--- config.mk ---
export PLATFORM = asap7
export DESIGN_NAME = writeback_stage
export DESIGN_NICKNAME = d
export VERILOG_FILES = /design/src/rtl/writeback_stage.sv
export SDC_FILE = /design/constraint.sdc
export NUM_CORES = 1
export LEC_CHECK = 0
export BUFFER_PORTS_ARGS = -buffer_cell BUFx3_ASAP7_75t_R
export CAP_MARGIN = 15
export CORE_MARGIN = 1
export CORE_UTILIZATION = 44
export CORNER = BC
export CTS_BUF_LIST = BUFx4_ASAP7_75t_R BUFx8_ASAP7_75t_R
export CTS_CLUSTER_SIZE = 25
export DETAILED_ROUTE_END_ITERATION = 8
export PLACE_DENSITY = 0.73
export SYNTH_ARGS = -nofsm -noshare
export SYNTH_HDL_FRONTEND = slang
export SYNTH_SLANG_ARGS = --single-unit
--- constraint.sdc ---
# times in ps, capacitances in fF
create_clock -name clk -period 335 [get_ports clk]
set_input_delay 67 -clock clk [delete_from_list [all_inputs] [get_ports clk]]
set_output_delay 67 -clock clk [all_outputs]
set_load 1 [all_outputs]
--- src/rtl/writeback_stage.sv ---
// Writeback stage for the 4-thread barrel core: merges unstallable ALU results with
// back-pressured load results (queued in a small FIFO) onto the register-file write port.
module writeback_stage #(
  parameter int XLEN         = 32,
  parameter int FIFO_DEPTH   = 4,
  parameter int STARVE_LIMIT = 8
) (
  input  logic                          clk,
  input  logic                          rst,
  input  logic                          alu_valid,
  input  logic [1:0]                    alu_thread,
  input  logic [4:0]                    alu_rd,
  input  logic [XLEN-1:0]               alu_data,
  input  logic                          ld_valid,
  output logic                          ld_ready,
  input  logic [1:0]                    ld_thread,
  input  logic [4:0]                    ld_rd,
  input  logic [XLEN-1:0]               ld_data,
  output logic                          wr_en,
  output logic [1:0]                    thread_rd_id,
  output logic [4:0]                    rd_addr,
  output logic [XLEN-1:0]               new_data,
  output logic [$clog2(FIFO_DEPTH):0]   ld_fifo_count,
  output logic                          ld_starve
);
  localparam int PW = $clog2(FIFO_DEPTH);
  localparam int CW = PW + 1;
  localparam int SW = $clog2(STARVE_LIMIT + 1);
  localparam logic [CW-1:0] DEPTH_C = CW'(FIFO_DEPTH);
  localparam logic [SW-1:0] LIMIT_C = SW'(STARVE_LIMIT);

  typedef struct packed {
    logic [1:0]      thread;
    logic [4:0]      rd;
    logic [XLEN-1:0] data;
  } wb_ent_t;

  wb_ent_t         mem [FIFO_DEPTH];
  wb_ent_t         head;
  logic [PW-1:0]   wr_ptr_q, wr_ptr_d, rd_ptr_q, rd_ptr_d;
  logic [CW-1:0]   count_q, count_d;
  logic [SW-1:0]   starve_q, starve_d;
  logic            wr_en_q, wr_en_d;
  logic [1:0]      thread_q, thread_d;
  logic [4:0]      rd_q, rd_d;
  logic [XLEN-1:0] data_q, data_d;
  logic            push, pop;

  // Readiness uses only the registered count: a full FIFO refuses even while popping.
  assign ld_ready = !rst && (count_q < DEPTH_C);
  assign head     = mem[rd_ptr_q];

  always_comb begin
    push     = ld_valid && ld_ready;
    pop      = !alu_valid && (count_q != '0);
    wr_en_d  = 1'b0;
    thread_d = thread_q;
    rd_d     = rd_q;
    data_d   = data_q;
    wr_ptr_d = push ? wr_ptr_q + 1'b1 : wr_ptr_q;
    rd_ptr_d = pop  ? rd_ptr_q + 1'b1 : rd_ptr_q;
    count_d  = count_q;
    starve_d = starve_q;
    if (alu_valid) begin
      wr_en_d  = (alu_rd != 5'd0);
      thread_d = alu_thread;
      rd_d     = alu_rd;
      data_d   = alu_data;
    end else if (pop) begin
      wr_en_d  = (head.rd != 5'd0);
      thread_d = head.thread;
      rd_d     = head.rd;
      data_d   = head.data;
    end
    if (push && !pop)      count_d = count_q + CW'(1);
    else if (pop && !push) count_d = count_q - CW'(1);
    if (pop || count_q == '0)   starve_d = '0;
    else if (starve_q < LIMIT_C) starve_d = starve_q + SW'(1);
  end

  always_ff @(posedge clk or posedge rst) begin
    if (rst) begin
      wr_ptr_q <= '0;
      rd_ptr_q <= '0;
      count_q  <= '0;
      starve_q <= '0;
      wr_en_q  <= 1'b0;
      thread_q <= '0;
      rd_q     <= '0;
      data_q   <= '0;
    end else begin
      wr_ptr_q <= wr_ptr_d;
      rd_ptr_q <= rd_ptr_d;
      count_q  <= count_d;
      starve_q <= starve_d;
      wr_en_q  <= wr_en_d;
      thread_q <= thread_d;
      rd_q     <= rd_d;
      data_q   <= data_d;
    end
  end

  // Storage needs no reset; the pointers define which entries are live.
  always_ff @(posedge clk) begin
    if (push) mem[wr_ptr_q] <= '{thread: ld_thread, rd: ld_rd, data: ld_data};
  end

  assign wr_en         = wr_en_q;
  assign thread_rd_id  = thread_q;
  assign rd_addr       = rd_q;
  assign new_data      = data_q;
  assign ld_fifo_count = count_q;
  assign ld_starve     = (starve_q == LIMIT_C);
endmodule

--- asap7_excerpts/config.mk ---
# Excerpt of asap7/config.mk
# The design's config.mk overrides what is set with ?=.
export DONT_USE_CELLS          = *x1p*_ASAP7* *xp*_ASAP7*
export DONT_USE_CELLS          += SDF* ICG*
export MIN_ROUTING_LAYER       ?= M2
export MIN_CLK_ROUTING_LAYER   ?= M4
export MAX_ROUTING_LAYER       ?= M7
--- asap7_excerpts/tech.lef ---
# Excerpt of asap7/lef/asap7_tech_1x_201209.lef
LAYER M1
  TYPE ROUTING ;
  DIRECTION VERTICAL ;
  PITCH 0.036 ;
  WIDTH 0.018 ;
END M1
LAYER M2
  TYPE ROUTING ;
  DIRECTION HORIZONTAL ;
  WIDTH 0.018 ;
  PITCH 0.045 0.036 ;
END M2
LAYER M3
  TYPE ROUTING ;
  DIRECTION VERTICAL ;
  PITCH 0.036 ;
  WIDTH 0.018 ;
END M3
LAYER M4
  TYPE ROUTING ;
  DIRECTION HORIZONTAL ;
  PITCH 0.048 ;
  WIDTH 0.024 ;
END M4
LAYER M5
  TYPE ROUTING ;
  DIRECTION VERTICAL ;
  PITCH 0.048 ;
  WIDTH 0.024 ;
END M5
LAYER M6
  TYPE ROUTING ;
  DIRECTION HORIZONTAL ;
  PITCH 0.064 ;
  WIDTH 0.032 ;
END M6
LAYER M7
  TYPE ROUTING ;
  DIRECTION VERTICAL ;
  PITCH 0.064 ;
  WIDTH 0.032 ;
  TYPE ROUTING ;
  DIRECTION VERTICAL ;
END M7
# Excerpt of asap7/lef/asap7sc7p5t_28_R_1x_220121a.lef
SITE asap7sc7p5t
  CLASS CORE ;
  SIZE 0.054 BY 0.270 ;
END asap7sc7p5t
--- asap7_excerpts/setRC.tcl ---
# Excerpt of asap7/setRC.tcl
# kohm/um and fF/um, for estimates until the routed wires are extracted.
set_layer_rc -layer M2 -resistance 4.62311E-02 -capacitance 1.84542E-01
set_layer_rc -layer M3 -resistance 3.63251E-02 -capacitance 1.53955E-01
set_layer_rc -layer M4 -resistance 2.03083E-02 -capacitance 1.89434E-01
set_layer_rc -layer M5 -resistance 1.93005E-02 -capacitance 1.71593E-01
set_layer_rc -layer M6 -resistance 1.18619E-02 -capacitance 1.76146E-01
set_layer_rc -layer M7 -resistance 1.25311E-02 -capacitance 1.47030E-01
set_wire_rc -signal -resistance 3.23151E-02 -capacitance 1.73323E-01
set_wire_rc -clock -resistance 5.13971E-02 -capacitance 1.44549E-01
--- asap7_excerpts/cells.lib ---
/* Parts of the Liberty data used for synthesis and timing (excerpt, values as in the source).
   Cells: for some kinds of gate, the type with the most instances after synthesis of the first run.
   It also covers part of the worst setup path after synthesis of the first run. Some of that path's
   arcs have their delay table, in full. Where several tables fit an arc's edges, the slowest sets
   its delay; tables that set no delay on this path are left out. Units and nominal conditions, the
   same in each file, are given once. Other cells, attributes and tables are omitted. */
/* asap7/lib/NLDM/asap7sc7p5t_AO_RVT_FF_nldm_211120.lib.gz */
library (asap7sc7p5t_AO_RVT_FF_nldm_211120) {
  delay_model : table_lookup;
  capacitive_load_unit (1,ff);
  leakage_power_unit : "1pW";
  time_unit : "1ps";
  voltage_unit : "1V";
  nom_temperature : 0;
  nom_voltage : 0.77;
  operating_conditions (PVT_0P77V_0C) {
    process : 1;
    temperature : 0;
    voltage : 0.77;
  }
  cell (AO21x1_ASAP7_75t_R) {
    area : 0.08748;
    leakage_power () {
      value : 82.0151;
    }
    pin (Y) {
      direction : output;
      function : "(A1 * A2) + (B)";
    }
    pin (A1) {
      direction : input;
      capacitance : 0.620008;
      rise_capacitance : 0.620008;
      fall_capacitance : 0.611597;
    }
    pin (A2) {
      direction : input;
      capacitance : 0.634173;
      rise_capacitance : 0.634173;
      fall_capacitance : 0.634001;
    }
    pin (B) {
      direction : input;
      capacitance : 0.634463;
      rise_capacitance : 0.626818;
      fall_capacitance : 0.634463;
    }
  }
}
/* asap7/lib/NLDM/asap7sc7p5t_INVBUF_RVT_FF_nldm_220122.lib.gz */
library (asap7sc7p5t_INVBUF_RVT_FF_nldm_211120) {
  lu_table_template (delay_template_7x7_x1) {
    variable_1 : input_net_transition;
    variable_2 : total_output_net_capacitance;
  }
  cell (INVx1_ASAP7_75t_R) {
    area : 0.04374;
    leakage_power () {
      value : 32.6162;
    }
    pin (Y) {
      direction : output;
      function : "!A";
      timing () {
        related_pin : "A";
        timing_sense : negative_unate;
        timing_type : combinational;
        cell_rise (delay_template_7x7_x1) {
          index_1 ("5, 10, 20, 40, 80, 160, 320");
          index_2 ("0.72, 1.44, 2.88, 5.76, 11.52, 23.04, 46.08");
          values ( \
            "5.14806, 7.10554, 10.9386, 18.4988, 33.611, 63.8098, 124.057", \
            "6.61307, 8.77241, 12.5882, 20.1878, 35.2695, 65.3812, 125.717", \
            "8.68634, 11.5546, 16.0743, 23.6779, 38.7117, 68.7532, 129.057", \
            "11.5826, 15.3862, 21.4407, 30.6086, 45.8807, 76.0423, 136.01", \
            "15.5679, 20.7902, 28.861, 41.2033, 59.6935, 89.9615, 149.886", \
            "21.3729, 28.3053, 39.0587, 55.8996, 80.5968, 117.616, 178.899", \
            "30.1036, 39.2435, 53.6985, 75.924, 109.691, 159.007, 233.942" \
          );
        }
      }
    }
    pin (A) {
      direction : input;
      capacitance : 0.683716;
      rise_capacitance : 0.683678;
      fall_capacitance : 0.683716;
    }
  }
}
/* asap7/lib/NLDM/asap7sc7p5t_OA_RVT_FF_nldm_211120.lib.gz */
library (asap7sc7p5t_OA_RVT_FF_nldm_211120) {
  cell (OA211x2_ASAP7_75t_R) {
    area : 0.11664;
    leakage_power () {
      value : 109.87;
    }
    pin (Y) {
      direction : output;
      function : "(A1 * B * C) + (A2 * B * C)";
    }
    pin (A1) {
      direction : input;
      capacitance : 0.541166;
      rise_capacitance : 0.536639;
      fall_capacitance : 0.541166;
    }
    pin (A2) {
      direction : input;
      capacitance : 0.570419;
      rise_capacitance : 0.570067;
      fall_capacitance : 0.570419;
    }
    pin (B) {
      direction : input;
      capacitance : 0.437017;
      rise_capacitance : 0.437017;
      fall_capacitance : 0.430291;
    }
    pin (C) {
      direction : input;
      capacitance : 0.447261;
      rise_capacitance : 0.447261;
      fall_capacitance : 0.439142;
    }
  }
}
/* asap7/lib/NLDM/asap7sc7p5t_SIMPLE_RVT_FF_nldm_211120.lib.gz */
library (asap7sc7p5t_SIMPLE_RVT_FF_nldm_250407) {
  lu_table_template (delay_template_7x7) {
    variable_1 : input_net_transition;
    variable_2 : total_output_net_capacitance;
  }
  cell (FAx1_ASAP7_75t_R) {
    area : 0.20412;
    pin (CON) {
      direction : output;
      function : "(!A * !B) + (!A * !CI) + (!B * !CI)";
      timing () {
        related_pin : "CI";
        timing_sense : negative_unate;
        timing_type : combinational;
        when : "(!A * B)";
        cell_rise (delay_template_7x7) {
          index_1 ("5, 10, 20, 40, 80, 160, 320");
          index_2 ("0.72, 1.44, 2.88, 5.76, 11.52, 23.04, 46.08");
          values ( \
            "13.4748, 17.357, 24.9282, 39.8634, 69.5852, 128.93, 247.564", \
            "14.9002, 18.8075, 26.4331, 41.4159, 71.1427, 130.533, 249.192", \
            "17.9819, 21.8717, 29.5052, 44.5427, 74.3594, 133.754, 252.422", \
            "23.0376, 27.7676, 35.8551, 50.8996, 80.7694, 140.195, 258.893", \
            "29.8491, 36.0523, 46.5197, 63.7903, 93.7402, 153.196, 271.911", \
            "39.5308, 47.439, 60.9668, 83.2717, 119.301, 179.353, 298.026", \
            "53.6574, 63.7387, 81.1901, 110.409, 157.159, 230.078, 350.627" \
          );
        }
      }
    }
    pin (SN) {
      direction : output;
      function : "(A * B * !CI) + (A * !B * CI) + (!A * B * CI) + (!A * !B * !CI)";
    }
    pin (A) {
      direction : input;
      capacitance : 2.04328;
      rise_capacitance : 2.04328;
      fall_capacitance : 2.0414;
    }
    pin (B) {
      direction : input;
      capacitance : 2.24198;
      rise_capacitance : 2.23871;
      fall_capacitance : 2.24198;
    }
    pin (CI) {
      direction : input;
      capacitance : 1.65129;
      rise_capacitance : 1.64904;
      fall_capacitance : 1.65129;
    }
  }
  cell (NOR2x1_ASAP7_75t_R) {
    area : 0.08748;
    cell_leakage_power : 45.8729;
    leakage_power () {
      value : 45.8729;
    }
    pin (Y) {
      direction : output;
      function : "(!A * !B)";
    }
    pin (A) {
      direction : input;
      capacitance : 1.08944;
      rise_capacitance : 1.05275;
      fall_capacitance : 1.08944;
    }
    pin (B) {
      direction : input;
      capacitance : 1.10419;
      rise_capacitance : 1.10419;
      fall_capacitance : 1.10223;
    }
  }
  cell (OR5x1_ASAP7_75t_R) {
    area : 0.11664;
    pin (Y) {
      direction : output;
      function : "(A) + (B) + (C) + (D) + (E)";
      timing () {
        related_pin : "C";
        timing_sense : positive_unate;
        timing_type : combinational;
        cell_fall (delay_template_7x7) {
          index_1 ("5, 10, 20, 40, 80, 160, 320");
          index_2 ("0.72, 1.44, 2.88, 5.76, 11.52, 23.04, 46.08");
          values ( \
            "29.7342, 32.9143, 38.0693, 46.563, 61.2939, 88.5743, 141.993", \
            "30.6795, 33.8577, 39.0094, 47.5047, 62.2355, 89.54, 142.947", \
            "32.4741, 35.6496, 40.7989, 49.2955, 64.0319, 91.3211, 144.733", \
            "35.7405, 38.9704, 44.1566, 52.6885, 67.4474, 94.7496, 148.139", \
            "40.6715, 43.9765, 49.3429, 58.0988, 73.124, 100.549, 154.001", \
            "48.8954, 52.3934, 57.9426, 66.8773, 82.0493, 109.69, 163.447", \
            "62.9215, 66.7393, 72.7266, 82.1166, 97.534, 125.382, 179.063" \
          );
        }
      }
    }
    pin (A) {
      direction : input;
      capacitance : 0.56734;
      rise_capacitance : 0.56734;
      fall_capacitance : 0.565436;
    }
    pin (B) {
      direction : input;
      capacitance : 0.522478;
      rise_capacitance : 0.511084;
      fall_capacitance : 0.522478;
    }
    pin (C) {
      direction : input;
      capacitance : 0.520474;
      rise_capacitance : 0.508527;
      fall_capacitance : 0.520474;
    }
    pin (D) {
      direction : input;
      capacitance : 0.52088;
      rise_capacitance : 0.508005;
      fall_capacitance : 0.52088;
    }
    pin (E) {
      direction : input;
      capacitance : 0.561649;
      rise_capacitance : 0.547954;
      fall_capacitance : 0.561649;
    }
  }
}
/* asap7/lib/NLDM/asap7sc7p5t_SEQ_RVT_FF_nldm_220123.lib */
library (asap7sc7p5t_SEQ_RVT_FF_nldm_220123) {
  cell (DFFHQNx1_ASAP7_75t_R) {
    area : 0.2916;
    leakage_power () {
      value : 150.698;
    }
    pin (QN) {
      direction : output;
      function : "IQN";
    }
    pin (CLK) {
      direction : input;
      capacitance : 0.52201;
      rise_capacitance : 0.517449;
      fall_capacitance : 0.52201;
    }
    pin (D) {
      direction : input;
      capacitance : 0.62135;
      rise_capacitance : 0.62135;
      fall_capacitance : 0.619256;
    }
    ff (IQN,IQNN) {
      clocked_on : "CLK";
      next_state : "!D";
    }
  }
}
* Word level (Yosys, flattened, before mapping) *
Memory sizes are Yosys's and may differ from the RTL's.
Index checks and enable logic that the tools add are counted.

word-level totals
  input port bits = 82
  RAM bits = 156
  memories = 1
  output and inout port bits = 45
  logic and storage cells = 48
  register bits = 51

memory list
  memory  words  width  rd ports  clocked after memory_dff  write ports  RTL line  RTL
  mem     4      39     1         0                         1            38        wb_ent_t mem [FIFO_DEPTH];

operators by class
  add/subtract/negate cells = 5
  muxes and demuxes = 14
  reduce and logical (&&, ||, !) cells = 17
  eq/ne operators = 1
  magnitude comparators = 2

operators by type and width
  kind                                              number
  two-way mux 32 bit                                2
  two-way mux 5 bit                                 2
  nonzero test 5 bit                                2
  two-way mux 4 bit                                 2
  two-way mux 3 bit                                 2
  nonzero test 2 bit                                3
  logical AND 1 bit                                 5
  adder 2 x 1 -> 2 bit, second input constant       2
  adder 4 x 1 -> 4 bit, second input constant       1
  == test 4 bit, second input constant              1
  logical NOT 1 bit                                 4
  < comparator 4 bit, second input constant         1
  two-way mux 1 bit                                 4
  two-way mux 2 bit                                 2
  adder 3 x 1 -> 3 bit, second input constant       1
  logical NOT 3 bit                                 1
  < comparator 3 bit, second input constant         1
  nonzero test 3 bit                                1
  subtractor 3 x 1 -> 3 bit, second input constant  1
  logical OR 1 bit                                  1

* Depth between registers and ports, before layout *
Gate-level depths: netlist of the first run.

  word-level depth = 7
  mapped depth = 9
  depth with buffers taken out = 8

* Worst setup path after synthesis of the first run *
No wires, ideal clock.

  path type = input to register
  start point = in rst
  end point = reg count_q[2] (netlist: ld_fifo_count[2])
  required time = 320.3 ps
  path slack = 45.4 ps
  stages = 8
  data arrival time = 274.9 ps
  path buffers = 0
  library setup time = 14.7 ps
  path through = INVx2 -> AND3x2 -> OAI21x1 -> FAx1 -> INVx1 -> OR5x1 -> OA211x2 -> INVx1

on the way
  cells in the longest elaborated chain, start to end = 6
  elaborated cells on any way between the ends = 8
  classes of those cells = 1 x mux; 7 x reduce/logical

RTL lines
  item                             RTL line  RTL
  start, declared                  9         input logic rst,
  logical NOT 1 bit (no line) (*)  --
  logical AND 1 bit (*)            50        assign ld_ready = !rst && (count_q < DEPTH_C);
  logical AND 1 bit (*)            54        push = ld_valid && ld_ready;
  logical NOT 1 bit                76        else if (pop && !push) count_d = count_q - CW'(1);
  logical AND 1 bit                76
  nonzero test 2 bit (no line)     --
  end signal, assigned             94        count_q <= count_d;
  end, declared                    41        logic [CW-1:0] count_q, count_d;

Every way passes the cells marked *; elsewhere a longest branch is shown, timed or not.
A chain may end at the register's enable or synchronous reset.

* Worst setup path in the final report of the first run *
  start point = reg starve_q[3]
  end point = out ld_starve

on the way
  cells in the longest elaborated chain, start to end = 1

RTL lines
  item                    RTL line  RTL
  start, declared         42        logic [SW-1:0] starve_q, starve_d;
  start signal, assigned  95        starve_q <= starve_d;
  == test 4 bit           113       assign ld_starve = (starve_q == LIMIT_C);
  end, declared           24        output logic ld_starve

No other way between the ends.

* The excerpt's cells in the synthesized netlist of the first run *
instances and area
  cell                           number  total area (µm²)
  AO21x1                         205     17.933
  NOR2x1                         160     13.997
  DFFHQNx1                       156     45.490
  INVx1                          131     5.730
  OA211x2                        113     13.180
  OR5x1                          3       0.350
  FAx1                           1       0.204
  types not in the excerpt (21)  277     39.774
  total                          1046    136.658

* Worst setup path after synthesis of the first run, arc by arc *
No wires, ideal clock.

launch
  path type = input to register
  input arrival = 67.0 ps

arcs
  cell     arc        edges         input slew (ps)  fanout  load capacitance (fF)  cell delay (ps)
  INVx2    A to Y     fall to rise  0.0              54      42.75                  57.7
  AND3x2   B to Y     rise to rise  128.4            6       5.25                   43.2
  OAI21x1  B to Y     rise to fall  23.6             2       2.22                   14.3
  FAx1     CI to CON  fall to rise  17.9             3       1.85                   23.4
  INVx1    A to Y     rise to fall  38.2             1       0.52                   8.2
  OR5x1    C to Y     fall to fall  10.4             1       0.43                   29.5
  OA211x2  B to Y     fall to fall  9.8              1       0.68                   25.6
  INVx1    A to Y     fall to rise  9.3              1       0.62                   6.1

end of the path
  data arrival time = 274.9 ps
  required time = 320.3 ps
  path slack = 45.4 ps

==> metrics.txt, run 1 <==
# TYPE chip_impl_metric gauge
chip_impl_info{name="outcome",value="completed"} 1
chip_impl_metric{name="row_count",unit=""} 64
chip_impl_metric{name="track_usage",unit="%"} 8.18
chip_impl_metric{name="numCtsBuffers",unit=""} 24
chip_impl_metric{name="number_of_warnings_printed_during_yosys_synthesis",unit=""} 1
chip_impl_metric{name="buffer_ports.inserted",unit=""} 126
chip_impl_info{name="crit_type",value="reg2out"} 1
chip_impl_metric{name="timing.reg2reg.worst_path_depth",unit=""} 6
chip_impl_metric{name="die_area",unit="sq um"} 385
chip_impl_metric{name="timing_max_transition_violations_final",unit=""} 0
chip_impl_metric{name="clk_latency",unit="ps"} 71
chip_impl_metric{name="totalWireLength",unit="um"} 2630
chip_impl_info{name="yosys.area.top_type",value="DFFHQNx1_ASAP7_75t_R"} 1
chip_impl_metric{name="post_synth.cell_area_avg",unit="sq um"} 0.131
chip_impl_metric{name="critPathBufInv",unit=""} 2
chip_impl_info{name="cpMaxStageDelayCell",value="DFFASRHQNx1_ASAP7_75t_R"} 1
chip_impl_metric{name="final_net_count",unit=""} 1273
chip_impl_info{name="cp_cell_sequence",value="INVx1 > AND4x1 > BUFx3"} 1
chip_impl_metric{name="power.static_leakage",unit="nW"} 87.8
chip_impl_metric{name="vias_per_cell",unit=""} 6.87
chip_impl_metric{name="clock_skew",unit="ps"} 5.01
chip_impl_metric{name="htree_num_levels",unit=""} 1
chip_impl_info{name="crit_path_start_kind",value="register"} 1
chip_impl_info{name="r2r_start",value="rd_ptr_q[1]$_DFFE_PP0P_"} 1
chip_impl_metric{name="coreArea",unit="sq um"} 303
chip_impl_metric{name="cellPowerDensity",unit="nW/um^2"} 33100
chip_impl_metric{name="detailedPlacementHpwl",unit="um"} 1700
chip_impl_metric{name="final-hold-violation-count",unit=""} 0
chip_impl_info{name="worst_setup_path_end_kind",value="output port"} 1
chip_impl_metric{name="synth.lib_cells_used.distinct",unit=""} 28
chip_impl_metric{name="yosys.area.top_type_share",unit="%"} 33.3
chip_impl_metric{name="gp_congestion",unit=""} 0.549
chip_impl_info{name="clock_tree.root_cell",value="BUFx4_ASAP7_75t_R"} 1
chip_impl_info{name="synth_top_cells_by_area",value="DFFHQNx1_ASAP7_75t_R (33%), DFFASRHQNx1_ASAP7_75t_R (14%), AO21x1_ASAP7_75t_R (13%)"} 1
chip_impl_metric{name="synth_area",unit="sq um"} 137
chip_impl_metric{name="grt_start_max_net_pins",unit=""} 115
chip_impl_metric{name="cp.arrival",unit="ps"} 173
chip_impl_info{name="family_with_the_most_delay_on_the_worst_path",value="flip-flops"} 1
chip_impl_metric{name="post-route-min-period",unit="ps"} 240
chip_impl_info{name="capturing_point_of_the_worst_reg2reg_path",value="thread_rd_id[0]$_DFFE_PP0P_"} 1
chip_impl_metric{name="syn-instance-count",unit=""} 1046
chip_impl_metric{name="critPathMaxStageDelay",unit="ps"} 49
chip_impl_info{name="tritoncts",value="done"} 1
chip_impl_metric{name="vdd_drop_max",unit="mV"} 10.9
chip_impl_metric{name="timing.max_cap.violations",unit=""} 0
chip_impl_metric{name="detailroute.via_count",unit=""} 9170
chip_impl_metric{name="fmax",unit="MHz"} 4160
chip_impl_metric{name="detail_route.drc_violations",unit=""} 0
chip_impl_metric{name="clock_tree.buffer_depth",unit=""} 3
chip_impl_metric{name="pin_slew_with_the_least_headroom_to_its_limit",unit="ps"} 145
chip_impl_metric{name="setup_viol",unit=""} 0
chip_impl_info{name="final_common_cell",value="AO21x1_ASAP7_75t_R"} 1
chip_impl_metric{name="clkSlewWorstSetupHoldPaths",unit="ps"} 13
chip_impl_metric{name="clock_sinks",unit=""} 207
chip_impl_metric{name="die_h",unit="um"} 19.6
chip_impl_metric{name="detail_route.iter0.violations",unit=""} 227
chip_impl_info{name="hold_class",value="in2async"} 1
chip_impl_metric{name="timing.critical_path.required",unit="ps"} 268
chip_impl_metric{name="postSynthRegisterBits",unit=""} 207
chip_impl_info{name="unrepaired_setup_endpoints_after_global_routing",value="false"} 1
chip_impl_metric{name="area_delta_synth_final",unit="%"} 14.1
chip_impl_metric{name="synth-async-reset-ratio",unit="%"} 24.6
chip_impl_metric{name="ios",unit=""} 127
chip_impl_metric{name="antenna_cells_inserted",unit=""} 0
chip_impl_metric{name="slew_headroom",unit="%"} 54.6
chip_impl_metric{name="power",unit="mW"} 5.15
chip_impl_metric{name="timing.final.crit_share",unit="%"} 71.7
chip_impl_metric{name="global_route.overflow_total",unit=""} 0
chip_impl_metric{name="die_w",unit="um"} 19.6
chip_impl_info{name="most-common-layout-cells",value="AO21x1_ASAP7_75t_R (205), NOR2x1_ASAP7_75t_R (160), DFFHQNx1_ASAP7_75t_R (156), BUFx3_ASAP7_75t_R (138), INVx1_ASAP7_75t_R (132)"} 1
chip_impl_metric{name="fillers",unit=""} 1551
chip_impl_metric{name="ant_nets",unit=""} 0
chip_impl_metric{name="grt_pass1_wl",unit="um"} 4160
chip_impl_metric{name="post-cts-setup-buffer-count",unit=""} 0
chip_impl_metric{name="seq_area_frac_synth",unit="%"} 47.4
chip_impl_info{name="ys.flop_type",value="DFFHQNx1_ASAP7_75t_R"} 1
chip_impl_metric{name="effective_utilization_at_floorplan",unit="%"} 45.1
chip_impl_metric{name="setup-tns-final",unit="ps"} 0
chip_impl_metric{name="grt_pass1_vias",unit=""} 8488
chip_impl_metric{name="detail_route.first_pass.iterations",unit=""} 4
chip_impl_metric{name="drive_gt1_share",unit="%"} 26.6
chip_impl_metric{name="routedWlPerCell",unit="um"} 1.97
chip_impl_metric{name="cp_max_fo",unit=""} 3
chip_impl_metric{name="reg2reg_setup_slack",unit="ps"} 105
cell usage after synthesis (7+ instances only):
library cell             instances
AO21x1_ASAP7_75t_R             205
BUFx2_ASAP7_75t_R               52
BUFx3_ASAP7_75t_R               18
DFFASRHQNx1_ASAP7_75t_R         51
DFFHQNx1_ASAP7_75t_R           156
INVx1_ASAP7_75t_R              131
NAND2x1_ASAP7_75t_R             80
NOR2x1_ASAP7_75t_R             160
OA211x2_ASAP7_75t_R            113
OR3x1_ASAP7_75t_R               37
XNOR2x2_ASAP7_75t_R              7
sequential cells by signal, indices dropped and copies added, names as in the netlist:
signal         cells
wr_en              1
thread_rd_id       2
ld_fifo_count      3
mem              156
rd_ptr_q           2
starve_q           4
wr_ptr_q           2
new_data          32
rd_addr            5
where the power goes:
part | total (mW) | switching, mW | internal, mW
Clock | 0.799 | 0.325 | 0.474
Combinational | 2.22 | 0.923 | 1.30
Sequential | 2.13 | 0.349 | 1.78
repair_timing:
item | 4_1_cts | 5_1_grt
hold buffers | 1 | 0
endpoints found under the hold margin | 2 | 0
gates resized for setup | 0 | 0
metrics by stage:
stage	util, %	worst slack [ps]	std cells	hold WS (ps)	instance area [sq um]
after floorplan	-	45.4	1096	46.8	139
after global placement	49.3	90.5	1291	47.9	149
after detailed placement	49.3	89.3	1291	48.1	149
after CTS	51.4	91.7	1335	3.77	156
after global routing	51.4	86.6	1335	2.01	156
final	51.4	94.8	1335	6.10	156
cell families (layout without fill, tap and decap cells):
family | after synthesis | count (layout) | synth area share, %
DFF | 207 | 207 | 47.4
xor gates and xnor gates | 8 | 8 | 0.939
and+or+nand+nor | 294 | 294 | 19.0
AOI/OAI and AO/OA | 324 | 324 | 23.3
buffers and inverters | 211 | 322 | 9.14
other | 1 | 51 | 0.0320
adders and majority gates | 1 | 1 | 0.149
worst max-delay path by stage:
stage                            startpoint                            to  slack [ps]  depth (start not counted)
global route        starve_q[3]$_DFFE_PP0P_                     ld_starve          87                          3
finish              starve_q[3]$_DFFE_PP0P_                     ld_starve          95                          3
floorplan                               rst  ld_fifo_count[2]$_DFFE_PP0P_          45                          8
global placement                        rst  ld_fifo_count[2]$_DFFE_PP0P_          91                          9
detailed placement                      rst  ld_fifo_count[2]$_DFFE_PP0P_          89                          9
CTS                 starve_q[3]$_DFFE_PP0P_                     ld_starve          92                          3
tightest hold or removal path: cells and delay by family:
family                 cells  cell delay, ps
buffers and inverters      3              31
cell type report:
class | count | area, sq um | share of cell area, %
Timing Repair Buffer | 147 | 13.6 | 8.73
Tie cell | 51 | 2.23 | 1.43
Sequential cell | 207 | 64.8 | 41.6
Tap cell | 128 | 3.73 | 2.39
Multi-Input combinational cell | 627 | 59.3 | 38.1
Inverter | 132 | 5.79 | 3.71
Clock buffer | 42 | 6.33 | 4.06
Clock inverter | 1 | 0.0437 | 0.0281
layer usage:
layer	track usage, %	wire length [um]
M2	18.5	1050
M3	16.1	1210
M4	2.30	214
M5	3.15	159
M6	0	0
M7	0	0
(Power assumes the default switching activity.)
==> run 2, diff against run 1 <==
--- a/config.mk
+++ b/config.mk
@@ -5,6 +5,7 @@
 export SDC_FILE = /design/constraint.sdc
 export NUM_CORES = 1
 export LEC_CHECK = 0
+export ABC_AREA = 1
 export BUFFER_PORTS_ARGS = -buffer_cell BUFx3_ASAP7_75t_R
 export CAP_MARGIN = 15
 export CORE_MARGIN = 1
@@ -13,7 +14,7 @@
 export CTS_BUF_LIST = BUFx4_ASAP7_75t_R BUFx8_ASAP7_75t_R
 export CTS_CLUSTER_SIZE = 25
 export DETAILED_ROUTE_END_ITERATION = 8
-export PLACE_DENSITY = 0.73
+export PLACE_DENSITY = 0.75
 export SYNTH_ARGS = -nofsm -noshare
 export SYNTH_HDL_FRONTEND = slang
 export SYNTH_SLANG_ARGS = --single-unit
==> constraint.sdc (replaced) <==
# times in ps, capacitances in fF
create_clock -name clk -period 210 [get_ports clk]
set_input_delay 42 -clock clk [delete_from_list [all_inputs] [get_ports clk]]
set_output_delay 42 -clock clk [all_outputs]
set_load 1 [all_outputs]
==> run 2 against run 1 <==
Compared with the run above:
- via count rose by 6.8%
- sequential cell count unchanged
- total power grew 56%
- clock skew fell by 0.20 ps
==> metrics.txt, run 2 <==
# TYPE chip_impl_metric gauge
chip_impl_metric{name="placed_area",unit="sq um"} 153
chip_impl_info{name="most-common-layout-cells",value="NAND2x1_ASAP7_75t_R (196), OA21x2_ASAP7_75t_R (191), AO21x1_ASAP7_75t_R (173), DFFHQNx1_ASAP7_75t_R (156), BUFx3_ASAP7_75t_R (142)"} 1
chip_impl_metric{name="yosys.area.top_type_share",unit="%"} 32.6
chip_impl_metric{name="vdd_drop_max",unit="mV"} 14.4
chip_impl_metric{name="combinationalPowerShare",unit="%"} 44.1
chip_impl_metric{name="wl_m2",unit="um"} 1080
chip_impl_info{name="ys.flop_type",value="DFFHQNx1_ASAP7_75t_R"} 1
chip_impl_metric{name="grt_pass1_wl",unit="um"} 4450
chip_impl_metric{name="final-hold-violation-count",unit=""} 0
chip_impl_metric{name="clock_skew",unit="ps"} 4.80
chip_impl_metric{name="max_reg_flops",unit=""} 156
chip_impl_metric{name="synth-async-reset-ratio",unit="%"} 24.6
chip_impl_metric{name="clock_sinks",unit=""} 207
chip_impl_metric{name="p_clk_share",unit="%"} 14.8
chip_impl_metric{name="synth.lib_cells_used.distinct",unit=""} 31
chip_impl_metric{name="global_route.overflow_total",unit=""} 0
chip_impl_metric{name="buffer_ports.inserted",unit=""} 126
chip_impl_info{name="unrepaired_setup_endpoints_after_global_routing",value="true"} 1
chip_impl_metric{name="drive_gt1_share",unit="%"} 41.7
chip_impl_metric{name="detailedPlacementHpwl",unit="um"} 1740
chip_impl_metric{name="number_of_warnings_printed_during_yosys_synthesis",unit=""} 1
chip_impl_info{name="worst_setup_path_end_kind",value="output port"} 1
chip_impl_metric{name="setup_viol",unit=""} 0
chip_impl_metric{name="post_synth.cell_area_avg",unit="sq um"} 0.138
chip_impl_metric{name="fillers",unit=""} 1578
chip_impl_metric{name="vias_per_cell",unit=""} 6.78
chip_impl_metric{name="htree_num_levels",unit=""} 1
chip_impl_metric{name="critPathBufInv",unit=""} 2
chip_impl_metric{name="slew_headroom",unit="%"} 61.6
chip_impl_info{name="ys_top_cells_by_count",value="NAND2x1_ASAP7_75t_R (196), OA21x2_ASAP7_75t_R (191), AO21x1_ASAP7_75t_R (173), DFFHQNx1_ASAP7_75t_R (156)"} 1
chip_impl_metric{name="final_net_count",unit=""} 1381
chip_impl_metric{name="multiInputGateArea",unit="sq um"} 64.6
chip_impl_metric{name="power.static_leakage",unit="nW"} 96.8
chip_impl_metric{name="syn-instance-count",unit=""} 1011
chip_impl_info{name="crit_type",value="reg2out"} 1
chip_impl_metric{name="fmax",unit="MHz"} 4900
chip_impl_metric{name="routed-wl-m3",unit="um"} 1330
chip_impl_info{name="final_common_cell",value="NAND2x1_ASAP7_75t_R"} 1
chip_impl_metric{name="critPathMaxStageDelay",unit="ps"} 46
chip_impl_info{name="most_repeated_cell_in_the_gate_level_netlist_after_synthesis",value="NAND2x1_ASAP7_75t_R"} 1
chip_impl_info{name="tritoncts",value="done"} 1
chip_impl_metric{name="detailroute.via_count",unit=""} 9796
chip_impl_metric{name="timing_max_transition_violations_final",unit=""} 0
chip_impl_metric{name="detail_route.drc_violations",unit=""} 0
chip_impl_metric{name="routedWlPerCell",unit="um"} 1.89
chip_impl_metric{name="seq_area_frac_synth",unit="%"} 46.4
chip_impl_metric{name="power.switching",unit="mW"} 2.55
chip_impl_metric{name="area_delta_synth_final",unit="%"} 20.5
chip_impl_metric{name="numCtsBuffers",unit=""} 24
chip_impl_metric{name="gp_congestion",unit=""} 0.551
chip_impl_metric{name="use_m4",unit="%"} 1.84
chip_impl_metric{name="synth_area",unit="sq um"} 140
chip_impl_metric{name="cellPowerDensity",unit="nW/um^2"} 47700
chip_impl_metric{name="timing.final.crit_share",unit="%"} 97.2
chip_impl_metric{name="grt_util_m2",unit="%"} 19.6
chip_impl_info{name="yosys.area.top_type",value="DFFHQNx1_ASAP7_75t_R"} 1
chip_impl_metric{name="antenna_cells_inserted",unit=""} 0
chip_impl_metric{name="part_of_the_power_in_registers",unit="%"} 41.1
chip_impl_info{name="synth_top_cells_by_area",value="DFFHQNx1_ASAP7_75t_R (33%), OA21x2_ASAP7_75t_R (14%), DFFASRHQNx1_ASAP7_75t_R (14%)"} 1
chip_impl_metric{name="clkSlewWorstSetupHoldPaths",unit="ps"} 13
chip_impl_info{name="clock_tree.root_cell",value="BUFx4_ASAP7_75t_R"} 1
chip_impl_metric{name="clock_tree.buffer_depth",unit=""} 3
chip_impl_metric{name="detail_route.first_pass.iterations",unit=""} 4
chip_impl_metric{name="row_count",unit=""} 65
chip_impl_metric{name="die_area",unit="sq um"} 393
chip_impl_metric{name="detail_route.iter0.violations",unit=""} 149
chip_impl_info{name="outcome",value="completed"} 1
chip_impl_metric{name="dr_wl_m4",unit="um"} 221
chip_impl_metric{name="totalWireLength",unit="um"} 2740
chip_impl_metric{name="ant_nets",unit=""} 0
chip_impl_metric{name="post-route-min-period",unit="ps"} 204
chip_impl_metric{name="postSynthRegisterBits",unit=""} 207
chip_impl_metric{name="die_w",unit="um"} 19.8
chip_impl_metric{name="die_h",unit="um"} 19.8
chip_impl_metric{name="grt_pass1_vias",unit=""} 9266
chip_impl_metric{name="cp_max_fo",unit=""} 3
chip_impl_info{name="hold_class",value="in2reg"} 1
chip_impl_metric{name="cp.arrival",unit="ps"} 162
chip_impl_metric{name="ios",unit=""} 127
chip_impl_info{name="regMostFlops",value="mem"} 1
chip_impl_metric{name="cellInternalPower",unit="mW"} 5.48
chip_impl_info{name="grt-busiest-layer",value="M2"} 1
chip_impl_metric{name="stdcell_area",unit="sq um"} 168
chip_impl_metric{name="pin_slew_with_the_least_headroom_to_its_limit",unit="ps"} 123
chip_impl_info{name="family_with_the_most_delay_on_the_worst_path",value="flip-flops"} 1
chip_impl_metric{name="clk_latency",unit="ps"} 70
chip_impl_metric{name="effective_utilization_at_floorplan",unit="%"} 44.8
chip_impl_metric{name="timing.critical_path.required",unit="ps"} 168
chip_impl_info{name="cpMaxStageDelayCell",value="DFFASRHQNx1_ASAP7_75t_R"} 1
chip_impl_info{name="crit_path_start_kind",value="register"} 1
chip_impl_metric{name="final-seq-area",unit="sq um"} 64.8
chip_impl_metric{name="track_usage",unit="%"} 8.47
chip_impl_info{name="cp_cell_sequence",value="INVx2 > AND4x1 > BUFx3"} 1
chip_impl_metric{name="timing.max_cap.violations",unit=""} 0
chip_impl_metric{name="grt_use_m3",unit="%"} 17.6
chip_impl_metric{name="coreArea",unit="sq um"} 312
chip_impl_metric{name="whs",unit="ps"} 8.98
chip_impl_metric{name="power.share.switching",unit="%"} 31.7
chip_impl_metric{name="grt_start_max_net_pins",unit=""} 75
-- run 2: worst min-delay path, cell delays in order --
cell                delay (ps)
BUFx2_ASAP7_75t_R           10
BUFx3_ASAP7_75t_R           11
AO21x1_ASAP7_75t_R          13
OA21x2_ASAP7_75t_R          16
-- run 2: kinds of logic after synthesis --
| kind of cell | Yosys count | synth area share [%] |
|---|---|---|
| xor+xnor | 8 | 0.919 |
| other cells | 1 | 0.0313 |
| fa+ha+maj | 1 | 0.146 |
| simple gates | 247 | 15.8 |
| compound gates | 417 | 29.3 |
| buf+inv | 130 | 7.34 |
| flops | 207 | 46.4 |
-- run 2: path summary, 6_finish.rpt --
path                       slack (ps)                            to  cells past startpoint                         start
setup / recovery                    6                     ld_starve                      3       starve_q[3]$_DFFE_PP0P_
hold / removal                      9      new_data[27]$_DFFE_PP0P_                      4                  alu_data[27]
setup reg to reg                    7   thread_rd_id[0]$_DFFE_PP0P_                      5  ld_fifo_count[2]$_DFFE_PP0P_
hold reg to reg                    45          mem[3][13]$_DFFE_PP_                      2          mem[3][13]$_DFFE_PP_
max in group asynchronous         166      new_data[21]$_DFFE_PP0P_                      3                           rst
min in group asynchronous          11  ld_fifo_count[2]$_DFFE_PP0P_                      3                           rst
-- run 2: power by group through the flow --
stage | Sequential (mW) | Combinational [mW] | Clock (mW)
floorplan | 3.29 | 2.98 | 0
global placement | 3.34 | 3.45 | 0
detailed placement | 3.34 | 3.48 | 0
CTS | 3.30 | 3.55 | 1.20
global route | 3.34 | 3.70 | 1.24
finish | 3.30 | 3.54 | 1.18
-- run 2: timing repair --
action,CTS,global route
setup buffers,1,1
hold buffers,118,8
pin swaps,0,1
endpoints found under the hold margin,195,30
endpoints found under the setup margin,1,2
gates resized for setup,0,1
-- run 2: area by class of cell --
| type | instances | share of cell area (%) |
|---|---|---|
| clock buffers | 39 | 3.36 |
| multi-input cells | 673 | 38.4 |
| repair buffers | 285 | 14.5 |
| well taps | 130 | 2.25 |
| inverters | 56 | 1.54 |
| tie cells | 51 | 1.33 |
| clock inverters | 4 | 0.113 |
| flip-flops and latches | 207 | 38.5 |
-- run 2: layer usage --
layer | up-vias | part of all wire, %
M1 | 3879 | -
M2 | 5327 | 39
M3 | 477 | 49
M4 | 113 | 8.1
M5 | 0 | 4.0
M6 | 0 | 0
M7 | - | 0
-- run 2: metrics by stage --
stage | total power, mW | setup slack [ps] | utilization, % | setup TNS (ps) | std cells
2_1_floorplan | 6.27 | 3.12 | - | 0 | 1061
3_3_place_gp | 6.80 | 11.1 | 49.1 | 0 | 1274
3_5_place_dp | 6.82 | 8.97 | 49.1 | 0 | 1274
4_1_cts | 8.04 | 1.77 | 53.7 | 0 | 1436
5_1_grt | 8.29 | -1.77 | 54.0 | -2.20 | 1445
6_report | 8.02 | 5.86 | 54.0 | 0 | 1445
==> run 3, diff against run 2 <==
--- a/config.mk
+++ b/config.mk
@@ -8,7 +8,7 @@
 export ABC_AREA = 1
 export BUFFER_PORTS_ARGS = -buffer_cell BUFx3_ASAP7_75t_R
 export CAP_MARGIN = 15
-export CORE_MARGIN = 1
+export CORE_MARGIN = 2
 export CORE_UTILIZATION = 44
 export CORNER = BC
 export CTS_BUF_LIST = BUFx4_ASAP7_75t_R BUFx8_ASAP7_75t_R
==> run 3 against run 2 <==
Compared with the run above:
- combinational power is essentially flat
- total power grew 1.5%
- register-to-register slack lost 3 ps
- first-iteration DRC count shrank 10%
- sequential power is essentially flat
==> metrics.txt, run 3 (synthesized netlist as in run 2, its figures left out) <==
# TYPE chip_impl_metric gauge
chip_impl_info{name="outcome",value="completed"} 1
chip_impl_metric{name="max_reg_flops",unit=""} 156
chip_impl_info{name="capturing_point_of_the_worst_reg2reg_path",value="mem[0][1]$_DFFE_PP_"} 1
chip_impl_metric{name="gp_congestion",unit=""} 0.540
chip_impl_metric{name="timing.final.crit_share",unit="%"} 98.3
chip_impl_metric{name="htree_num_levels",unit=""} 1
chip_impl_metric{name="power.share.switching",unit="%"} 31.8
chip_impl_metric{name="vias_per_cell",unit=""} 6.80
chip_impl_info{name="final_common_cell",value="NAND2x1_ASAP7_75t_R"} 1
chip_impl_metric{name="grt_util_m2",unit="%"} 16.8
chip_impl_metric{name="grt_pass1_vias",unit=""} 9301
chip_impl_info{name="hold_class",value="in2reg"} 1
chip_impl_metric{name="detail_route.drc_violations",unit=""} 0
chip_impl_metric{name="placed_area",unit="sq um"} 153
chip_impl_info{name="tritoncts",value="done"} 1
chip_impl_metric{name="ant_nets",unit=""} 0
chip_impl_info{name="most-common-layout-cells",value="NAND2x1_ASAP7_75t_R (196), OA21x2_ASAP7_75t_R (191), AO21x1_ASAP7_75t_R (173), DFFHQNx1_ASAP7_75t_R (156), BUFx3_ASAP7_75t_R (143)"} 1
chip_impl_metric{name="effective_utilization_at_floorplan",unit="%"} 44.9
chip_impl_metric{name="area_delta_synth_final",unit="%"} 21.1
chip_impl_metric{name="coreArea",unit="sq um"} 311
chip_impl_metric{name="grt_pass1_wl",unit="um"} 4690
chip_impl_info{name="crit_end",value="mem[0][1]$_DFFE_PP_"} 1
chip_impl_metric{name="clk_latency",unit="ps"} 71
chip_impl_metric{name="antenna_cells_inserted",unit=""} 0
chip_impl_metric{name="timing.max_cap.violations",unit=""} 0
chip_impl_metric{name="numCtsBuffers",unit=""} 25
chip_impl_metric{name="totalWireLength",unit="um"} 2940
chip_impl_metric{name="worst_hold_path.num_cells",unit=""} 3
chip_impl_info{name="grt-busiest-layer",value="M2"} 1
chip_impl_info{name="r2r_start",value="ld_fifo_count[2]$_DFFE_PP0P_"} 1
chip_impl_metric{name="combinationalPowerShare",unit="%"} 43.7
chip_impl_metric{name="die_w",unit="um"} 21.8
chip_impl_metric{name="detailedPlace.worstSlack",unit="ps"} 10.4
chip_impl_metric{name="detail_route.first_pass.iterations",unit=""} 4
chip_impl_info{name="clock_tree.root_cell",value="BUFx4_ASAP7_75t_R"} 1
chip_impl_metric{name="detailedPlacementHpwl",unit="um"} 1940
chip_impl_metric{name="fillers",unit=""} 1583
chip_impl_metric{name="drive_gt1_share",unit="%"} 42.0
chip_impl_metric{name="cellInternalPower",unit="mW"} 5.55
chip_impl_metric{name="power",unit="mW"} 8.14
chip_impl_metric{name="vdd_drop_max",unit="mV"} 14.5
chip_impl_metric{name="track_usage",unit="%"} 7.31
chip_impl_info{name="unrepaired_setup_endpoints_after_global_routing",value="true"} 1
chip_impl_metric{name="routedWlPerCell",unit="um"} 2.03
chip_impl_metric{name="detail_route.iter0.violations",unit=""} 134
chip_impl_metric{name="clock_tree.buffer_depth",unit=""} 3
chip_impl_metric{name="die_area",unit="sq um"} 476
chip_impl_metric{name="power.static_leakage",unit="nW"} 97.6
chip_impl_metric{name="part_of_the_power_in_registers",unit="%"} 40.6
chip_impl_metric{name="critPathMaxStageDelay",unit="ps"} 50
chip_impl_metric{name="clock_sinks",unit=""} 207
chip_impl_metric{name="grt_start_max_net_pins",unit=""} 74
chip_impl_info{name="crit_type",value="reg2reg"} 1
chip_impl_info{name="worst_setup_path_end_kind",value="register"} 1
chip_impl_metric{name="grt_use_m3",unit="%"} 15.0
chip_impl_metric{name="cellPowerDensity",unit="nW/um^2"} 48100
chip_impl_metric{name="setup_ws",unit="ps"} 3.65
chip_impl_metric{name="post-route-min-period",unit="ps"} 206
chip_impl_metric{name="timing.critical_path.required",unit="ps"} 271
chip_impl_info{name="crit_path_start_kind",value="register"} 1
chip_impl_metric{name="clock_skew",unit="ps"} 5.16
chip_impl_metric{name="p_clk_share",unit="%"} 15.7
chip_impl_metric{name="cp.arrival",unit="ps"} 267
chip_impl_metric{name="fmax",unit="MHz"} 4850
chip_impl_info{name="cpMaxStageDelayCell",value="DFFASRHQNx1_ASAP7_75t_R"} 1
chip_impl_metric{name="timing_max_transition_violations_final",unit=""} 0
chip_impl_info{name="critical_path_origin",value="ld_fifo_count[2]$_DFFE_PP0P_"} 1
chip_impl_metric{name="stdcell_area",unit="sq um"} 169
chip_impl_metric{name="slew_headroom",unit="%"} 60.8
chip_impl_metric{name="final-hold-violation-count",unit=""} 0
chip_impl_metric{name="power.switching",unit="mW"} 2.59
chip_impl_metric{name="final_net_count",unit=""} 1385
chip_impl_metric{name="die_h",unit="um"} 21.8
chip_impl_metric{name="clkSlewWorstSetupHoldPaths",unit="ps"} 13
chip_impl_info{name="cp_cell_sequence",value="BUFx3 > AND3x4 > INVx3 > OR3x2 > BUFx10 > NAND2x1 > OA21x2"} 1
chip_impl_metric{name="buffer_ports.inserted",unit=""} 126
chip_impl_metric{name="global_route.overflow_total",unit=""} 0
chip_impl_metric{name="detailroute.via_count",unit=""} 9861
chip_impl_metric{name="pin_slew_with_the_least_headroom_to_its_limit",unit="ps"} 126
chip_impl_metric{name="reg2reg_setup_slack",unit="ps"} 4
chip_impl_metric{name="cp_max_fo",unit=""} 36
chip_impl_metric{name="setup_viol",unit=""} 0
chip_impl_metric{name="ios",unit=""} 127
chip_impl_metric{name="row_count",unit=""} 65
chip_impl_metric{name="use_m4",unit="%"} 1.72
chip_impl_info{name="regMostFlops",value="mem"} 1
chip_impl_metric{name="timing.reg2reg.worst_path_depth",unit=""} 7
-- run 3: cell count changes in the layout (fill, tap and decap cells not counted) --
| cell | change |
|---|---|
| CKINVDCx5p33_ASAP7_75t_R | +1 |
| BUFx8_ASAP7_75t_R | +4 |
| INVx3_ASAP7_75t_R | +1 |
| BUFx3_ASAP7_75t_R | +1 |
| BUFx2_ASAP7_75t_R | +1 |
| INVx1_ASAP7_75t_R | -2 |
| BUFx24_ASAP7_75t_R | -1 |
| BUFx10_ASAP7_75t_R | +1 |
| BUFx6f_ASAP7_75t_R | +1 |
| BUFx4_ASAP7_75t_R | -2 |
-- run 3: timing repair --
item	in CTS	in global routing
endpoints found under the hold margin	195	13
endpoints found under the setup margin	1	6
setup buffers	2	1
pin swaps	0	1
gates resized for setup	0	1
hold buffers	123	4
-- run 3: worst min-delay path by stage --
stage | start | slack (ps) | to
floorplan | mem[0][0]$_DFFE_PP_ | 43 | mem[0][0]$_DFFE_PP_
global placement | mem[1][25]$_DFFE_PP_ | 44 | mem[1][25]$_DFFE_PP_
detailed placement | mem[2][25]$_DFFE_PP_ | 44 | mem[2][25]$_DFFE_PP_
CTS | ld_data[12] | 0.008 | mem[3][12]$_DFFE_PP_
global route | ld_rd[4] | 0.4 | mem[1][36]$_DFFE_PP_
finish | ld_rd[4] | 3 | mem[1][36]$_DFFE_PP_
-- run 3: layout make-up --
type	count	area (sq um)	share of cell area, %
tap	130	3.79	2.24
multi-input combinational	673	64.6	38.2
clock inverter	4	0.510	0.302
sequential	207	64.8	38.3
inverter	56	2.58	1.53
timing repair buffer	288	24.5	14.5
tie	51	2.23	1.32
clock buffer	41	6.15	3.64
-- run 3: metrics by stage --
stage | util (%) | instances | hold slack (ps) | setup TNS (ps)
2_1_floorplan | - | 1061 | 43.2 | 0
5_1_grt | 54.4 | 1450 | 0.362 | -3.99
3_3_place_gp | 49.2 | 1275 | 44.0 | 0
3_5_place_dp | 49.2 | 1275 | 44.0 | 0
4_1_cts | 54.3 | 1445 | 0.00758 | 0
6_report | 54.4 | 1450 | 3.31 | 0
-- run 3: critical path: cells and delay by family, from the launching register on --
family                 cells  cell delay (ps)
and+or+nand+nor            3               66
buffers and inverters      3               50
DFF                        1               50
AOI/OAI and AO/OA          1               17
-- run 3: power groups by stage --
stage                     Sequential, mW  Combinational, mW  Clock (mW)
final                               3.30               3.56        1.28
after floorplan                     3.29               2.98           0
after CTS                           3.31               3.56        1.29
after detailed placement            3.35               3.49           0
after global placement              3.34               3.47           0
after global routing                3.34               3.73        1.34
-- run 3: routing by layer --
layer	up-vias	routed length (um)
M7	-	0
M2	5390	1180
M1	3889	-
M3	477	1420
M4	105	231
M5	0	112
M6	0	0
